`src/rtl/fifo_pkg.sv`:
```
// Shared helpers for the fifo block: pointer-width calculation.
// Latency: n/a (compile-time functions only).
// Backpressure: n/a.
package fifo_pkg;

    // Ceiling log2, used to size pointers for any depth >= 2 (power of two not required).
    function automatic int clog2(input int value);
        int result;
        int remaining;
        result    = 0;
        remaining = value - 1;
        while (remaining > 0) begin
            result    = result + 1;
            remaining = remaining >> 1;
        end
        return result;
    endfunction

endpackage

```
`src/rtl/fifo_mem.sv`:
```
// Storage array for fifo: one write port, one registered read port.
// Latency: rd_dat_o updates at the edge where rd_en_i is sampled high (1 cycle).
// Backpressure: none; the caller only asserts the enables for accepted operations.
//
// Ports:
//   clk_i, rst_i            clock and async active-high reset (read register only)
//   wr_en_i/wr_addr_i/wr_dat_i   write port
//   rd_en_i/rd_addr_i       read request; rd_dat_o holds when rd_en_i is low
module fifo_mem
    import fifo_pkg::*;
#(
    parameter int DATA_WIDTH = 8,
    parameter int DEPTH      = 16,
    parameter int ADDR_WIDTH = clog2(DEPTH)
) (
    input  logic                  clk_i,
    input  logic                  rst_i,
    input  logic                  wr_en_i,
    input  logic [ADDR_WIDTH-1:0] wr_addr_i,
    input  logic [DATA_WIDTH-1:0] wr_dat_i,
    input  logic                  rd_en_i,
    input  logic [ADDR_WIDTH-1:0] rd_addr_i,
    output logic [DATA_WIDTH-1:0] rd_dat_o
);

    logic [DATA_WIDTH-1:0] mem [DEPTH];
    logic [DATA_WIDTH-1:0] rd_dat_q;

    // Array contents are deliberately left unreset.
    always_ff @(posedge clk_i) begin
        if (wr_en_i) begin
            mem[wr_addr_i] <= wr_dat_i;
        end
    end

    always_ff @(posedge clk_i or posedge rst_i) begin
        if (rst_i) begin
            rd_dat_q <= '0;
        end else if (rd_en_i) begin
            rd_dat_q <= mem[rd_addr_i];
        end
    end

    assign rd_dat_o = rd_dat_q;

endmodule

```
`src/rtl/fifo.sv`:
```
// Single-clock synchronous FIFO buffering DATA_WIDTH-bit words in arrival order.
// Latency: data_out valid one cycle after the edge that accepts a read; no read-through when empty.
// Backpressure: writes ignored while full, reads ignored while empty; full/empty decode count directly.
//
// Ports:
//   clk, reset          clock and async active-high reset
//   wr_en, data_in      write request and data
//   rd_en, data_out     read request and registered read data (holds when no read accepted)
//   full, empty         status flags, combinational from count
module fifo
    import fifo_pkg::*;
#(
    parameter int DATA_WIDTH = 8,
    parameter int FIFO_DEPTH = 16
) (
    input  logic                  clk,
    input  logic                  reset,
    input  logic                  wr_en,
    input  logic                  rd_en,
    input  logic [DATA_WIDTH-1:0] data_in,
    output logic [DATA_WIDTH-1:0] data_out,
    output logic                  full,
    output logic                  empty
);

    localparam int                   PTR_WIDTH  = clog2(FIFO_DEPTH);
    localparam logic [PTR_WIDTH-1:0] LAST_PTR   = PTR_WIDTH'(FIFO_DEPTH - 1);
    localparam logic [PTR_WIDTH:0]   FULL_COUNT = (PTR_WIDTH + 1)'(FIFO_DEPTH);

    logic [PTR_WIDTH-1:0] write_pointer;
    logic [PTR_WIDTH-1:0] read_pointer;
    logic [PTR_WIDTH:0]   count;
    logic                 wr_accept;
    logic                 rd_accept;

    // count is the sole source of truth for occupancy; pointers may be equal when full or empty.
    assign full      = (count == FULL_COUNT);
    assign empty     = (count == '0);
    assign wr_accept = wr_en && !full;
    assign rd_accept = rd_en && !empty;

    always_ff @(posedge clk or posedge reset) begin
        if (reset) begin
            write_pointer <= '0;
            read_pointer  <= '0;
            count         <= '0;
        end else begin
            // Explicit wrap so non-power-of-two depths work.
            if (wr_accept) begin
                write_pointer <= (write_pointer == LAST_PTR) ? '0 : write_pointer + 1'b1;
            end
            if (rd_accept) begin
                read_pointer <= (read_pointer == LAST_PTR) ? '0 : read_pointer + 1'b1;
            end
            case ({wr_accept, rd_accept})
                2'b10:   count <= count + 1'b1;
                2'b01:   count <= count - 1'b1;
                default: count <= count;
            endcase
        end
    end

    fifo_mem #(
        .DATA_WIDTH (DATA_WIDTH),
        .DEPTH      (FIFO_DEPTH),
        .ADDR_WIDTH (PTR_WIDTH)
    ) u_mem (
        .clk_i     (clk),
        .rst_i     (reset),
        .wr_en_i   (wr_accept),
        .wr_addr_i (write_pointer),
        .wr_dat_i  (data_in),
        .rd_en_i   (rd_accept),
        .rd_addr_i (read_pointer),
        .rd_dat_o  (data_out)
    );

endmodule

```
`config.mk`:
```
export PLATFORM = ihp-sg13g2
export DESIGN_NAME = fifo
export DESIGN_NICKNAME = d
export VERILOG_FILES = /design/src/rtl/fifo_pkg.sv /design/src/rtl/fifo_mem.sv /design/src/rtl/fifo.sv
export SDC_FILE = /design/constraint.sdc
export NUM_CORES = 1
export LEC_CHECK = 0
export BUFFER_PORTS_ARGS = -buffer_cell sg13g2_buf_2
export CAP_MARGIN = 20
export CORE_ASPECT_RATIO = 0.8
export CORE_MARGIN = 17
export CORE_UTILIZATION = 30
export CTS_CLUSTER_SIZE = 5
export DETAILED_ROUTE_END_ITERATION = 7
export SETUP_SLACK_MARGIN = 0.05
export SYNTH_ARGS = -nofsm -noshare
export SYNTH_HDL_FRONTEND = slang
export SYNTH_SLANG_ARGS = --single-unit
```
`constraint.sdc`:
```
create_clock -name clk -period 1.1 [get_ports clk]
set_input_delay 0.055 -clock clk [delete_from_list [all_inputs] [get_ports clk]]
set_output_delay 0.055 -clock clk [all_outputs]
set_load 0.05 [all_outputs]
```
==> key figures, run 1 <==
Outcome
  – Outcome: finished, violations left
  – Failing checks: max-fanout violations, negative setup slack

Worst setup path
  – Critical Path Max Stage Delay: 0.19 ns
  – Worst Path Max Fanout: 6
  – Setup crit end kind: register
  – Top cell by count, worst path: buf_1
  – Startpoint Class: register
  – Worst EP required: 1.34 ns
  – Worst Setup Path Type: reg2reg
  – Arrival time worst endpoint: 1.43 ns
  – Critical-path cell list: nor4_2 > a21oi_2 > buf_1 > buf_1 > nand3_1 > buf_8 > mux2_1
  – Critical Path Slowest Stage Cell: dfrbpq_2

Global route
  – GR Overflow Total: 0
  – Global-route wire length before repair: 35100 um
  – Antenna violations before repair: 0
  – Largest net degree at the start of global routing: 17
  – GRT Util Overall: 0.0545
  – Number of global-route vias before repair: 4671

Power and ir drop
  – Comb pwr share: 0.275
  – Lkg Pwr: 1.72 uW
  – Internal cell power: 19800 uW
  – Peak VDD IR: 28100 uV
  – Clk pwr share: 0.249
  – Sw frac: 0.214
  – Sw Pwr: 5410 uW
  – PwrDens: 1510 mW/mm2
  – Reg power frac: 0.476

Synth
  – Post-synthesis cell area: 0.0129 mm2
  – Seq/Total Area, Yosys: 0.568
  – Share of the synthesized area in the top cell type: 0.568
  – #FFs+latches synth: 149
  – Main area contributors after synthesis: dfrbpq_1 57%, mux2_1 21%, mux4_1 11%
  – Synth Warn #: 1
  – Synth Instances: 465
  – Mean Syn Cell Area: 27.7 um2
  – Dominant synthesized flop cell: dfrbpq_1
  – Yosys cell types: 32
  – Area leader, netlist: dfrbpq_1

Route
  – Vias: 4179
  – Vias/cell: 5.64
  – TritonRoute pass-1 iters: 4
  – DRC viols: 0
  – DRT iter0 DRCs: 92
  – Routed wire length: 23400 um
  – Post-route ant nets: 0
  – Avg WL per Cell: 31.6 um

STA
  – Max Slew Vio Count: 0
  – Period utilisation layout: 1.08
  – Final WS setup: -0.0892 ns
  – Final setup fails: 98
  – Setup TNS: -5.25 ns
  – Slew margin rel.: 0.914
  – Max-fanout violation count: 1
  – Fin. Hold Viols: 0
  – Shortest period the worst path allows: 1.19 ns
  – Fmax: 841 MHz
  – Actual slew at the worst max-slew pin: 0.216 ns
  – Clock skew: 0.00553 ns
  – Unrepaired setup endpoints after global routing: true

CTS
  – Max clock buf depth: 3
  – Root Driver: buf_8
  – Clk slew on worst S/H paths: 0.02 ns
  – CTS tree: built
  – Worst skew pair latency: 0.37 ns
  – # clock sinks: 149
  – Htree depth: 5
  – Total CTS buffers: 49

Floorplan
  – Die H: 219 um
  – Row count: 48
  – Tap cells: 0
  – Die area: 0.0582 mm2
  – # IOs: 22
  – Initial Utilization: 0.307
  – Die width: 265 um
  – Core area: 0.0419 mm2

Layout
  – Fin nets: 744
  – Final core occ: 0.398
  – Share of cells above drive strength 1: 0.205
  – Area Overhead vs Synth: 29.6%
  – Filler cells: 2449
  – Antenna cell count: 0

Hold path
  – Min-delay worst type: in2reg

Placed design
  – Global placement routability congestion: 0.447
  – Port bufs: 21
  – Final HPWL DP: 16600 um

Run
  – Max-cap check violation count: 0
==> layout make-up <==
type | instances | area [um2] | share of cell area
sequential | 149 | 7310 | 0.439
tie | 128 | 929 | 0.0557
clock buffer | 49 | 1500 | 0.0902
multi-input combinational | 255 | 4870 | 0.292
timing repair buffer | 144 | 1960 | 0.118
clock inverter | 11 | 59.9 | 0.00359
inverter | 5 | 32.7 | 0.00196
==> cell usage in the layout, fill, tap and decap left out, drive strengths merged, types with 3 or more instances in the layout <==
master       count
buf            185
mux2           149
dfrbpq         149
tiehi          128
mux4            36
inv             16
nand3           11
xnor2           10
dlygate4sd3      8
nor2             7
nand2            6
nor2b            6
and4             4
nand4            4
a21oi            4
xor2             3
and2             3
==> cell families after synthesis <==
kind of cell | count (synthesis) | share of synthesized area
flops | 149 | 0.568
compound gates | 8 | 0.00734
other cells | 1 | 0.000564
simple gates | 49 | 0.0382
mux | 185 | 0.317
xor+xnor | 13 | 0.0147
buf+inv | 60 | 0.0545
==> registers in the layout, summed over array words and instances, names as in the netlist <==
name and cells:
write_pointer 4, u_mem.rd_dat_o 8, read_pointer 4, count 5
u_mem.mem 128
==> final timing paths <==
kind | slack (ns) | endpoint | from | cells past startpoint
worst max-delay path | -0.09 | u_mem.mem[1][1]$_DFFE_PP_ | count[3]$_DFFE_PP0P_ | 7
worst min-delay path | 0.06 | u_mem.mem[13][4]$_DFFE_PP_ | data_in[4] | 3
worst max register to register | -0.09 | u_mem.mem[1][1]$_DFFE_PP_ | count[3]$_DFFE_PP0P_ | 7
worst min register to register | 0.31 | u_mem.rd_dat_o[0]$_DFFE_PP0P_ | u_mem.rd_dat_o[0]$_DFFE_PP0P_ | 1
max in group asynchronous | 0.78 | read_pointer[1]$_DFFE_PP0P_ | reset | 3
min in group asynchronous | 0.07 | u_mem.rd_dat_o[2]$_DFFE_PP0P_ | reset | 2
==> worst max-delay path, delay by kind of cell (launching register included) <==
family	cells	cell delay (ns)
and+or+nand+nor	2	0.27
muxes	1	0.16
AOI/OAI and AO/OA	1	0.16
DFF	1	0.19
buffers and inverters	3	0.30
==> power by group through the flow <==
stage	combinational [uW]	clock [uW]	sequential, uW
floorplan	5120	0	11800
CTS	6900	6310	12000
detailed placement	6630	0	12000
global route	7390	6580	12200
global placement	6580	0	12000
finish	6920	6280	12000
==> per-layer routing <==
layer   share of wire  track usage  wire, um
Metal2           0.48        0.114     11200
Metal3           0.52        0.104     12100
Metal4         0.0050            0       116
Metal5        0.00021            0         5
==> metrics by stage <==
step           hold WS, ns  instance area, um2  total power (uW)  instances  setup WS, ns
2_1_floorplan        0.126               13800             16900        592       -0.0586
3_3_place_gp         0.221               14600             18600        653       -0.0404
3_5_place_dp         0.224               14600             18700        653       -0.0780
4_1_cts             0.0368               16600             25200        736       -0.0448
5_1_grt             0.0672               16700             26200        741        -0.158
6_report            0.0614               16700             25200        741       -0.0892
==> synth_stat cells (3+ instances only) <==
cell / n
buf_4: 7
mux4_1: 36
buf_8: 10
and2_1: 3
buf_1: 26
xnor2_1: 10
nor2_1: 7
nor2b_1: 6
nand3_1: 11
xor2_1: 3
nand2_1: 6
inv_1: 4
buf_2: 11
nand4_1: 4
dfrbpq_1: 149
mux2_1: 148
and4_1: 4
==> repair_timing <==
action,4_1_cts,5_1_grt
gates cloned,0,0
setup buffers,15,7
gates resized for setup,29,6
endpoints found under the setup margin,139,147
pin swaps,8,5
hold buffers,8,0
hold endpoints to repair,22,0
Note: power is estimated with default switching activity, not from simulation.
==> run 2, diff against run 1 <==
==> constraint.sdc (replaced) <==
create_clock -name clk -period 1.1 [get_ports clk]
set_input_delay 0 -clock clk [delete_from_list [all_inputs] [get_ports clk]]
set_output_delay 0 -clock clk [all_outputs]
set_load 0.05 [all_outputs]
==> run 2 against run 1 <==
The run still ends with max-fanout violations, negative setup slack unresolved. Worst setup slack improved by 0.048 ns. Final cell count fell by 0.67%. Worst hold slack improved by 0.095 ns. Wire length fell by 2.0%. Critical path depth did not move. Register-to-register slack improved by 0.05 ns. Highest routed layer is now Metal4. First-iteration DRC count rose by 21%. Via count rose by 0.60%. Clock skew rose by 0.0016 ns. Cell area fell by 0.20%. Count of clock-buffer cells in the layout did not move. Clock power barely moved.
==> key figures, run 2 (synthesized netlist as in run 1, its figures left out) <==
Layout
  – Sequential Area: 0.00731 mm2 (about the same)
  – Fin nets: 739 (-0.67%)
  – Biggest register: u_mem.mem
  – Most frequent cells in the layout: 148 x mux2_1, 143 x dfrbpq_1, 128 x tiehi
  – Design area: 0.0166 mm2 (-0.20%)
  – Final Non-Filler Cells: 736 (-0.67%)
  – Most common cell after layout, fill and taps aside: mux2_1
  – Area Overhead vs Synth: 29.4%
  – Filler cells: 2423 (-1.1%)
  – Max reg flops: 128 (unchanged)
  – Share of cells above drive strength 1: 0.208 (+0.00275)
  – Multi-input logic area: 0.00487 mm2 (about the same)
  – Final core occ: 0.397 (-0.000780)
  – Antenna cell count: 0 (unchanged)

CTS
  – # clock sinks: 149 (unchanged)
  – CTS tree: built
  – Total CTS buffers: 49 (unchanged)
  – Clk slew on worst S/H paths: 0.03 ns (about the same)
  – Root Driver: buf_8
  – Worst skew pair latency: 0.37 ns (about the same)
  – Max clock buf depth: 3 (unchanged)
  – Htree depth: 5 (unchanged)

Placed design
  – Final HPWL DP: 16500 um (-0.92%)
  – Post-Place Cells: 655 (+0.31%)
  – Global placement routability congestion: 0.446 (-0.22%)
  – Placed Instance Area: 0.0146 mm2 (+0.14%)
  – Port bufs: 21 (unchanged)

Route
  – Vias/cell: 5.71 (+1.3%)
  – TritonRoute pass-1 iters: 4 (unchanged)
  – Post-route ant nets: 0 (unchanged)
  – Avg WL per Cell: 31.2 um (-1.3%)
  – Vias: 4204 (+0.60%)
  – WL Metal3: 12000 um (-1.1%)
  – DRT Metal2 WL: 10900 um (-2.7%)
  – DRT iter0 DRCs: 111 (+21%)
  – Routed wire length: 23000 um (-2.0%)
  – Routed wl Metal4: 94 um (-19%)
  – DRC viols: 0 (unchanged)

STA
  – Minimum hold slack: 0.157 ns (+0.0953 ns)
  – Final WS setup: -0.0417 ns (+0.0475 ns)
  – Period utilisation layout: 1.04 (-0.0432)
  – Max-fanout violation count: 1 (unchanged)
  – Shortest period the worst path allows: 1.14 ns (-0.0475 ns)
  – Final setup fails: 67 (-32%)
  – Max Slew Vio Count: 0 (unchanged)
  – Clock skew: 0.00708 ns (+0.00155 ns)
  – Fin. Hold Viols: 0 (unchanged)
  – Fmax: 876 MHz (+4.2%)
  – Slew margin rel.: 0.912 (-0.00207)
  – Unrepaired setup endpoints after global routing: true
  – Actual slew at the worst max-slew pin: 0.221 ns (+0.00518 ns)

Floorplan
  – Die H: 219 um (unchanged)
  – Row count: 48 (unchanged)
  – Initial Utilization: 0.307 (unchanged)
  – # IOs: 22 (unchanged)
  – Die width: 265 um (unchanged)
  – Core area: 0.0419 mm2 (unchanged)
  – Die area: 0.0582 mm2 (unchanged)
  – Tap cells: 0 (unchanged)

Hold path
  – Min-delay worst type: in2reg

Worst setup path
  – Arrival time worst endpoint: 1.39 ns (-0.04 ns)
  – Worst EP required: 1.34 ns (about the same)
  – Worst Setup Path Type: reg2reg
  – Critical Path Max Stage Delay: 0.19 ns (about the same)
  – Startpoint Class: register
  – Top delay family on crit path: buffers and inverters
  – Setup crit end kind: register
  – Worst Path Buf+Inv: 3 (unchanged)
  – Critical Path Slowest Stage Cell: dfrbpq_2
  – Worst Path Max Fanout: 5 (-1)
  – Critical-path cell list: nor4_2 > a21oi_2 > buf_2 > nand4_1 > buf_4 > buf_16 > mux2_1

Global route
  – GR Overflow Total: 0 (unchanged)
  – Antenna violations before repair: 0 (unchanged)
  – GRT Util Overall: 0.0532 (-0.00126)
  – Number of global-route vias before repair: 4759 (+1.9%)
  – Global-route wire length before repair: 34700 um (-1.1%)
  – Largest net degree at the start of global routing: 17 (unchanged)

Outcome
  – Outcome: finished, violations left
  – Failing checks: max-fanout violations, negative setup slack

Power and ir drop
  – Lkg Pwr: 1.73 uW (+0.49%)
  – Peak VDD IR: 14100 uV (-50%)
  – PwrDens: 1500 mW/mm2 (-0.64%)

Run
  – Max-cap check violation count: 0 (unchanged)
## run 2: changes by cell type in the layout (fill, tap and decap cells not counted), moves of 2 or more
cell | previous run | this run
buf_1 | 54 | 44
buf_8 | 66 | 71
buf_16 | 21 | 18
dlygate4sd3_1 | 8 | 11
and4_1 | 4 | 2
and4_2 | 0 | 2
buf_2 | 38 | 36
buf_4 | 6 | 8
dfrbpq_1 | 141 | 143
dfrbpq_2 | 8 | 6
## run 2: worst paths after layout
path	cells past startpoint	startpoint	slack, ns	to
worst max-delay path	7	count[0]$_DFFE_PP0P_	-0.04	u_mem.mem[12][3]$_DFFE_PP_
worst min-delay path	3	rd_en	0.16	count[4]$_DFFE_PP0P_
worst max register to register	7	count[0]$_DFFE_PP0P_	-0.04	u_mem.mem[12][3]$_DFFE_PP_
worst min register to register	1	write_pointer[0]$_DFFE_PP0P_	0.30	write_pointer[0]$_DFFE_PP0P_
max in group asynchronous	4	reset	0.46	u_mem.rd_dat_o[3]$_DFFE_PP0P_
min in group asynchronous	3	reset	0.39	u_mem.rd_dat_o[0]$_DFFE_PP0P_
## run 2: layout make-up
type / instances / share of cell area
sequential: 149 / 0.439
multi-input combinational: 255 / 0.293
timing repair buffer: 139 / 0.116
clock buffer: 49 / 0.0904
tie: 128 / 0.0558
clock inverter: 11 / 0.00360
inverter: 5 / 0.00196
## run 2: tightest hold or removal path, delay by kind of cell
family	cells	cell delay, ns
buf+inv	2	0.43
compound gates	1	0.06
## run 2: where the power goes
group / switching, uW / total (uW) / internal [uW]
clock network: 1920 / 6260 / 4340
registers: 1020 / 12000 / 11000
logic: 2360 / 6740 / 4380
total: 5300 / 25000 / 19700
## run 2: layer usage
metal   global-route usage  part of all wire  vias to the layer above
Metal4                   0            0.0041                        0
Metal5                   0                 0                        -
Metal1                   -                 -                     2257
Metal3               0.102              0.52                       20
Metal2               0.111              0.47                     1927
## run 2: repair_timing
action | 4_1_cts | 5_1_grt
setup buffers | 3 | 7
setup endpoints to repair | 141 | 146
hold buffers | 10 | 1
hold endpoints to repair | 66 | 5
resized for setup | 20 | 15
pin swaps | 7 | 12
gates cloned | 0 | 0
## run 2: through the flow
| step | worst slack, ns | TNS (ns) | total power [uW] |
|---|---|---|---|
| CTS | -0.0483 | -1.52 | 25000 |
| floorplan | -0.0586 | -2.79 | 16900 |
| global route | -0.123 | -9.82 | 26000 |
| detailed placement | -0.0523 | -1.45 | 18600 |
| finish | -0.0417 | -0.968 | 25000 |
| global placement | -0.0622 | -2.53 | 18600 |
==> run 3, diff against run 2 <==
Settings changed: SYNTH_HIERARCHICAL set to 1.
==> run 3 against run 2 <==
The run still ends with max-fanout violations, negative setup slack unresolved. Register-to-register slack worse by 0.02 ns. Global-route usage about the same. Via count grew 0.78%.
==> key figures, run 3 <==
STA
  – Max-fanout violation count: 1 (unchanged)
  – Slew margin rel.: 0.894 (-0.0175)
  – Shortest period the worst path allows: 1.16 ns (+0.0178 ns)
  – Final setup fails: 81 (+21%)
  – Setup TNS: -2.09 ns (-1.12 ns)
  – Max Slew Vio Count: 0 (unchanged)
  – Unrepaired setup endpoints after global routing: true
  – Clock skew: 0.00385 ns (-0.00323 ns)
  – Period utilisation layout: 1.05 (+0.0162)
  – Minimum hold slack: 0.00980 ns (-0.147 ns)
  – Fin. Hold Viols: 0 (unchanged)
  – Fmax: 862 MHz (-1.5%)
  – Final WS setup: -0.0595 ns (-0.0178 ns)
  – Actual slew at the worst max-slew pin: 0.265 ns (+0.0438 ns)

Synth
  – Seq/Total Area, Yosys: 0.562 (-0.00546)
  – Mean Syn Cell Area: 26.9 um2 (-2.8%)
  – #FFs+latches synth: 149 (unchanged)
  – Main area contributors after synthesis: dfrbpq_1 56%, mux2_1 23%, mux4_1 8.2%
  – Most common cell in the netlist: mux2_1
  – Post-synthesis cell area: 0.0130 mm2 (+0.97%)
  – Area leader, netlist: dfrbpq_1
  – Dominant synthesized flop cell: dfrbpq_1
  – Synth Warn #: 4 (+3)
  – Synth Instances: 483 (+3.9%)
  – Synth cell count leaders: 162 x mux2_1, 149 x dfrbpq_1, 28 x mux4_1
  – Yosys cell types: 35 (+9.4%)
  – Share of the synthesized area in the top cell type: 0.562 (-0.00546)

Placed design
  – Global placement routability congestion: 0.464 (+4.1%)
  – Worst slack, placed: -0.200 ns (-0.147 ns)
  – Final HPWL DP: 15900 um (-3.6%)
  – Port bufs: 21 (unchanged)

Worst setup path
  – Worst EP required: 1.35 ns (about the same)
  – R2R Setup Slk: -0.06 ns (-0.02 ns)
  – Worst flop-to-flop path endpoint: u_mem/mem[1][1]$_DFFE_PP_
  – Worst reg2reg path startpoint: count[1]$_DFFE_PP0P_
  – Worst Path Max Fanout: 8 (+3)
  – Worst r2r path cells: 7 (unchanged)
  – Setup crit end kind: register
  – Arrival time worst endpoint: 1.41 ns (+0.02 ns)
  – Worst Setup Path Type: reg2reg
  – Startpoint Class: register
  – Critical path origin: count[1]$_DFFE_PP0P_

CTS
  – CTS tree: built
  – Htree depth: 5 (unchanged)
  – Total CTS buffers: 49 (unchanged)
  – Worst skew pair latency: 0.37 ns (about the same)
  – Max clock buf depth: 3 (unchanged)
  – # clock sinks: 149 (unchanged)
  – Root Driver: buf_8
  – Clk slew on worst S/H paths: 0.03 ns (about the same)

Outcome
  – Outcome: finished, violations left
  – Failing checks: max-fanout violations, negative setup slack

Global route
  – Global-route wire length before repair: 34700 um (+0.18%)
  – Antenna violations before repair: 0 (unchanged)
  – Largest net degree at the start of global routing: 17 (unchanged)
  – GR Overflow Total: 0 (unchanged)
  – Grt Metal2 use: 0.114 (+0.00296)
  – Metal3 Use GR: 0.0989 (-0.00331)
  – Routing usage on Metal4: 0 (unchanged)
  – GRT Util Overall: 0.0529 (-0.000322)
  – Number of global-route vias before repair: 4704 (-1.2%)
  – GRT Max-Usage Layer: Metal2

Layout
  – Multi-input logic area: 0.00499 mm2 (+2.4%)
  – Antenna cell count: 0 (unchanged)
  – Most common cell after layout, fill and taps aside: mux2_1
  – Max reg flops: 128 (unchanged)
  – Share of cells above drive strength 1: 0.207 (-0.000938)
  – Biggest register: u_mem/mem
  – Filler cells: 2467 (+1.8%)
  – Most frequent cells in the layout: 162 x mux2_1, 147 x dfrbpq_1, 128 x tiehi
  – Fin nets: 752 (+1.8%)
  – Area Overhead vs Synth: 28.2%
  – Sequential Area: 0.00730 mm2 (about the same)

Floorplan
  – # IOs: 22 (unchanged)
  – Die H: 220 um (+0.41%)
  – Core area: 0.0421 mm2 (+0.42%)
  – Row count: 48 (unchanged)
  – Die width: 267 um (+0.42%)
  – Die area: 0.0587 mm2 (+0.83%)
  – Tap cells: 0 (unchanged)
  – Initial Utilization: 0.309 (+0.00171)

Power and ir drop
  – Reg power frac: 0.474 (-0.006)
  – PwrDens: 1500 mW/mm2 (about the same)
  – Tot Pwr: 25000 uW (about the same)
  – Sw frac: 0.216 (+0.00426)
  – Sw Pwr: 5410 uW (+2.1%)
  – Comb pwr share: 0.276 (+0.007)
  – Clk pwr share: 0.250 (about the same)
  – Peak VDD IR: 8610 uV (-39%)
  – Lkg Pwr: 1.73 uW (+0.35%)
  – Internal cell power: 19600 uW (-0.49%)

Route
  – DRT iter0 DRCs: 179 (+61%)
  – Vias: 4237 (+0.78%)
  – Routed wire length: 23100 um (+0.48%)
  – Post-route ant nets: 0 (unchanged)
  – TritonRoute pass-1 iters: 4 (unchanged)
  – DRC viols: 0 (unchanged)
  – Avg WL per Cell: 30.8 um (-1.3%)
  – Vias/cell: 5.66 (-0.96%)

Hold path
  – Min-delay worst type: in2async

Run
  – Max-cap check violation count: 0 (unchanged)
==> run 3: changes by cell type in the layout (fill, tap and decap cells not counted), moves of 6 or more <==
cell,before,now
mux2_1,148,162
nor2_2,2,13
mux4_1,36,28
inv_1,15,22
a22oi_1,0,6
nand3_1,11,5
o21ai_1,2,8
==> run 3: final cells by class <==
| class | instances | share of cell area |
|---|---|---|
| sequential | 149 | 0.439 |
| multi-input combinational | 275 | 0.300 |
| timing repair buffer | 126 | 0.108 |
| clock buffer | 49 | 0.0904 |
| tie | 128 | 0.0558 |
| clock inverter | 11 | 0.00360 |
| inverter | 11 | 0.00360 |
==> run 3: what timing repair did <==
item                                    in CTS  in global routing
resized for setup                           27                 10
setup buffers                               12                  6
endpoints found under the setup margin     137                143
hold endpoints to repair                    60                  0
hold buffers                                 9                  0
pin swaps                                   11                 12
==> run 3: critical path, cell delays in order (launching register included) <==
cell and delay, ns:
dfrbpq_1 0.18, nor4_2 0.05, a21oi_2 0.09, nor2b_2 0.15
nand2_2 0.13, nor3_2 0.15, buf_8 0.13, mux2_1 0.16
==> run 3: stage by stage <==
stage / area [um2] / util / std cells
2_1_floorplan: 14000 / - / 610
3_3_place_gp: 14500 / 0.346 / 662
3_5_place_dp: 14500 / 0.346 / 662
4_1_cts: 16500 / 0.392 / 743
5_1_grt: 16600 / 0.396 / 749
6_report: 16600 / 0.396 / 749
==> run 3: logic make-up after synthesis <==
logic type,Yosys count,share of synthesized area
xor gates and xnor gates,10,0.0112
AOI/OAI and AO/OA,24,0.0195
buffers and inverters,58,0.0562
muxes,190,0.309
other,1,0.000559
and+or+nand+nor,51,0.0418
DFF,149,0.562
==> run 3: how the worst max path moves through the flow <==
| stage | to | slack [ns] | depth (start not counted) |
|---|---|---|---|
| final | u_mem/mem[1][1]$_DFFE_PP_ | -0.06 | 7 |
| after global routing | u_mem/mem[0][5]$_DFFE_PP_ | -0.15 | 7 |
| after CTS | u_mem/mem[0][4]$_DFFE_PP_ | -0.06 | 7 |
| after detailed placement | u_mem/rd_dat_o[6]$_DFFE_PP0P_ | -0.20 | 6 |
| after global placement | u_mem/rd_dat_o[6]$_DFFE_PP0P_ | -0.17 | 6 |
| after floorplan | u_mem/mem[1][4]$_DFFE_PP_ | -0.13 | 8 |
==> run 3: metal layers <==
metal | wire (um) | vias up
Metal1 | - | 2297
Metal3 | 11800 | 30
Metal4 | 197 | 0
Metal2 | 11100 | 1910
Metal5 | 0 | -
==> run 3: power groups by stage <==
stage	logic (uW)	clock network (uW)	registers (uW)
5_1_grt	7380	6560	12100
4_1_cts	6840	6290	11900
3_5_place_dp	6590	0	11900
3_3_place_gp	6550	0	11900
6_report	6900	6250	11900
2_1_floorplan	5110	0	11800
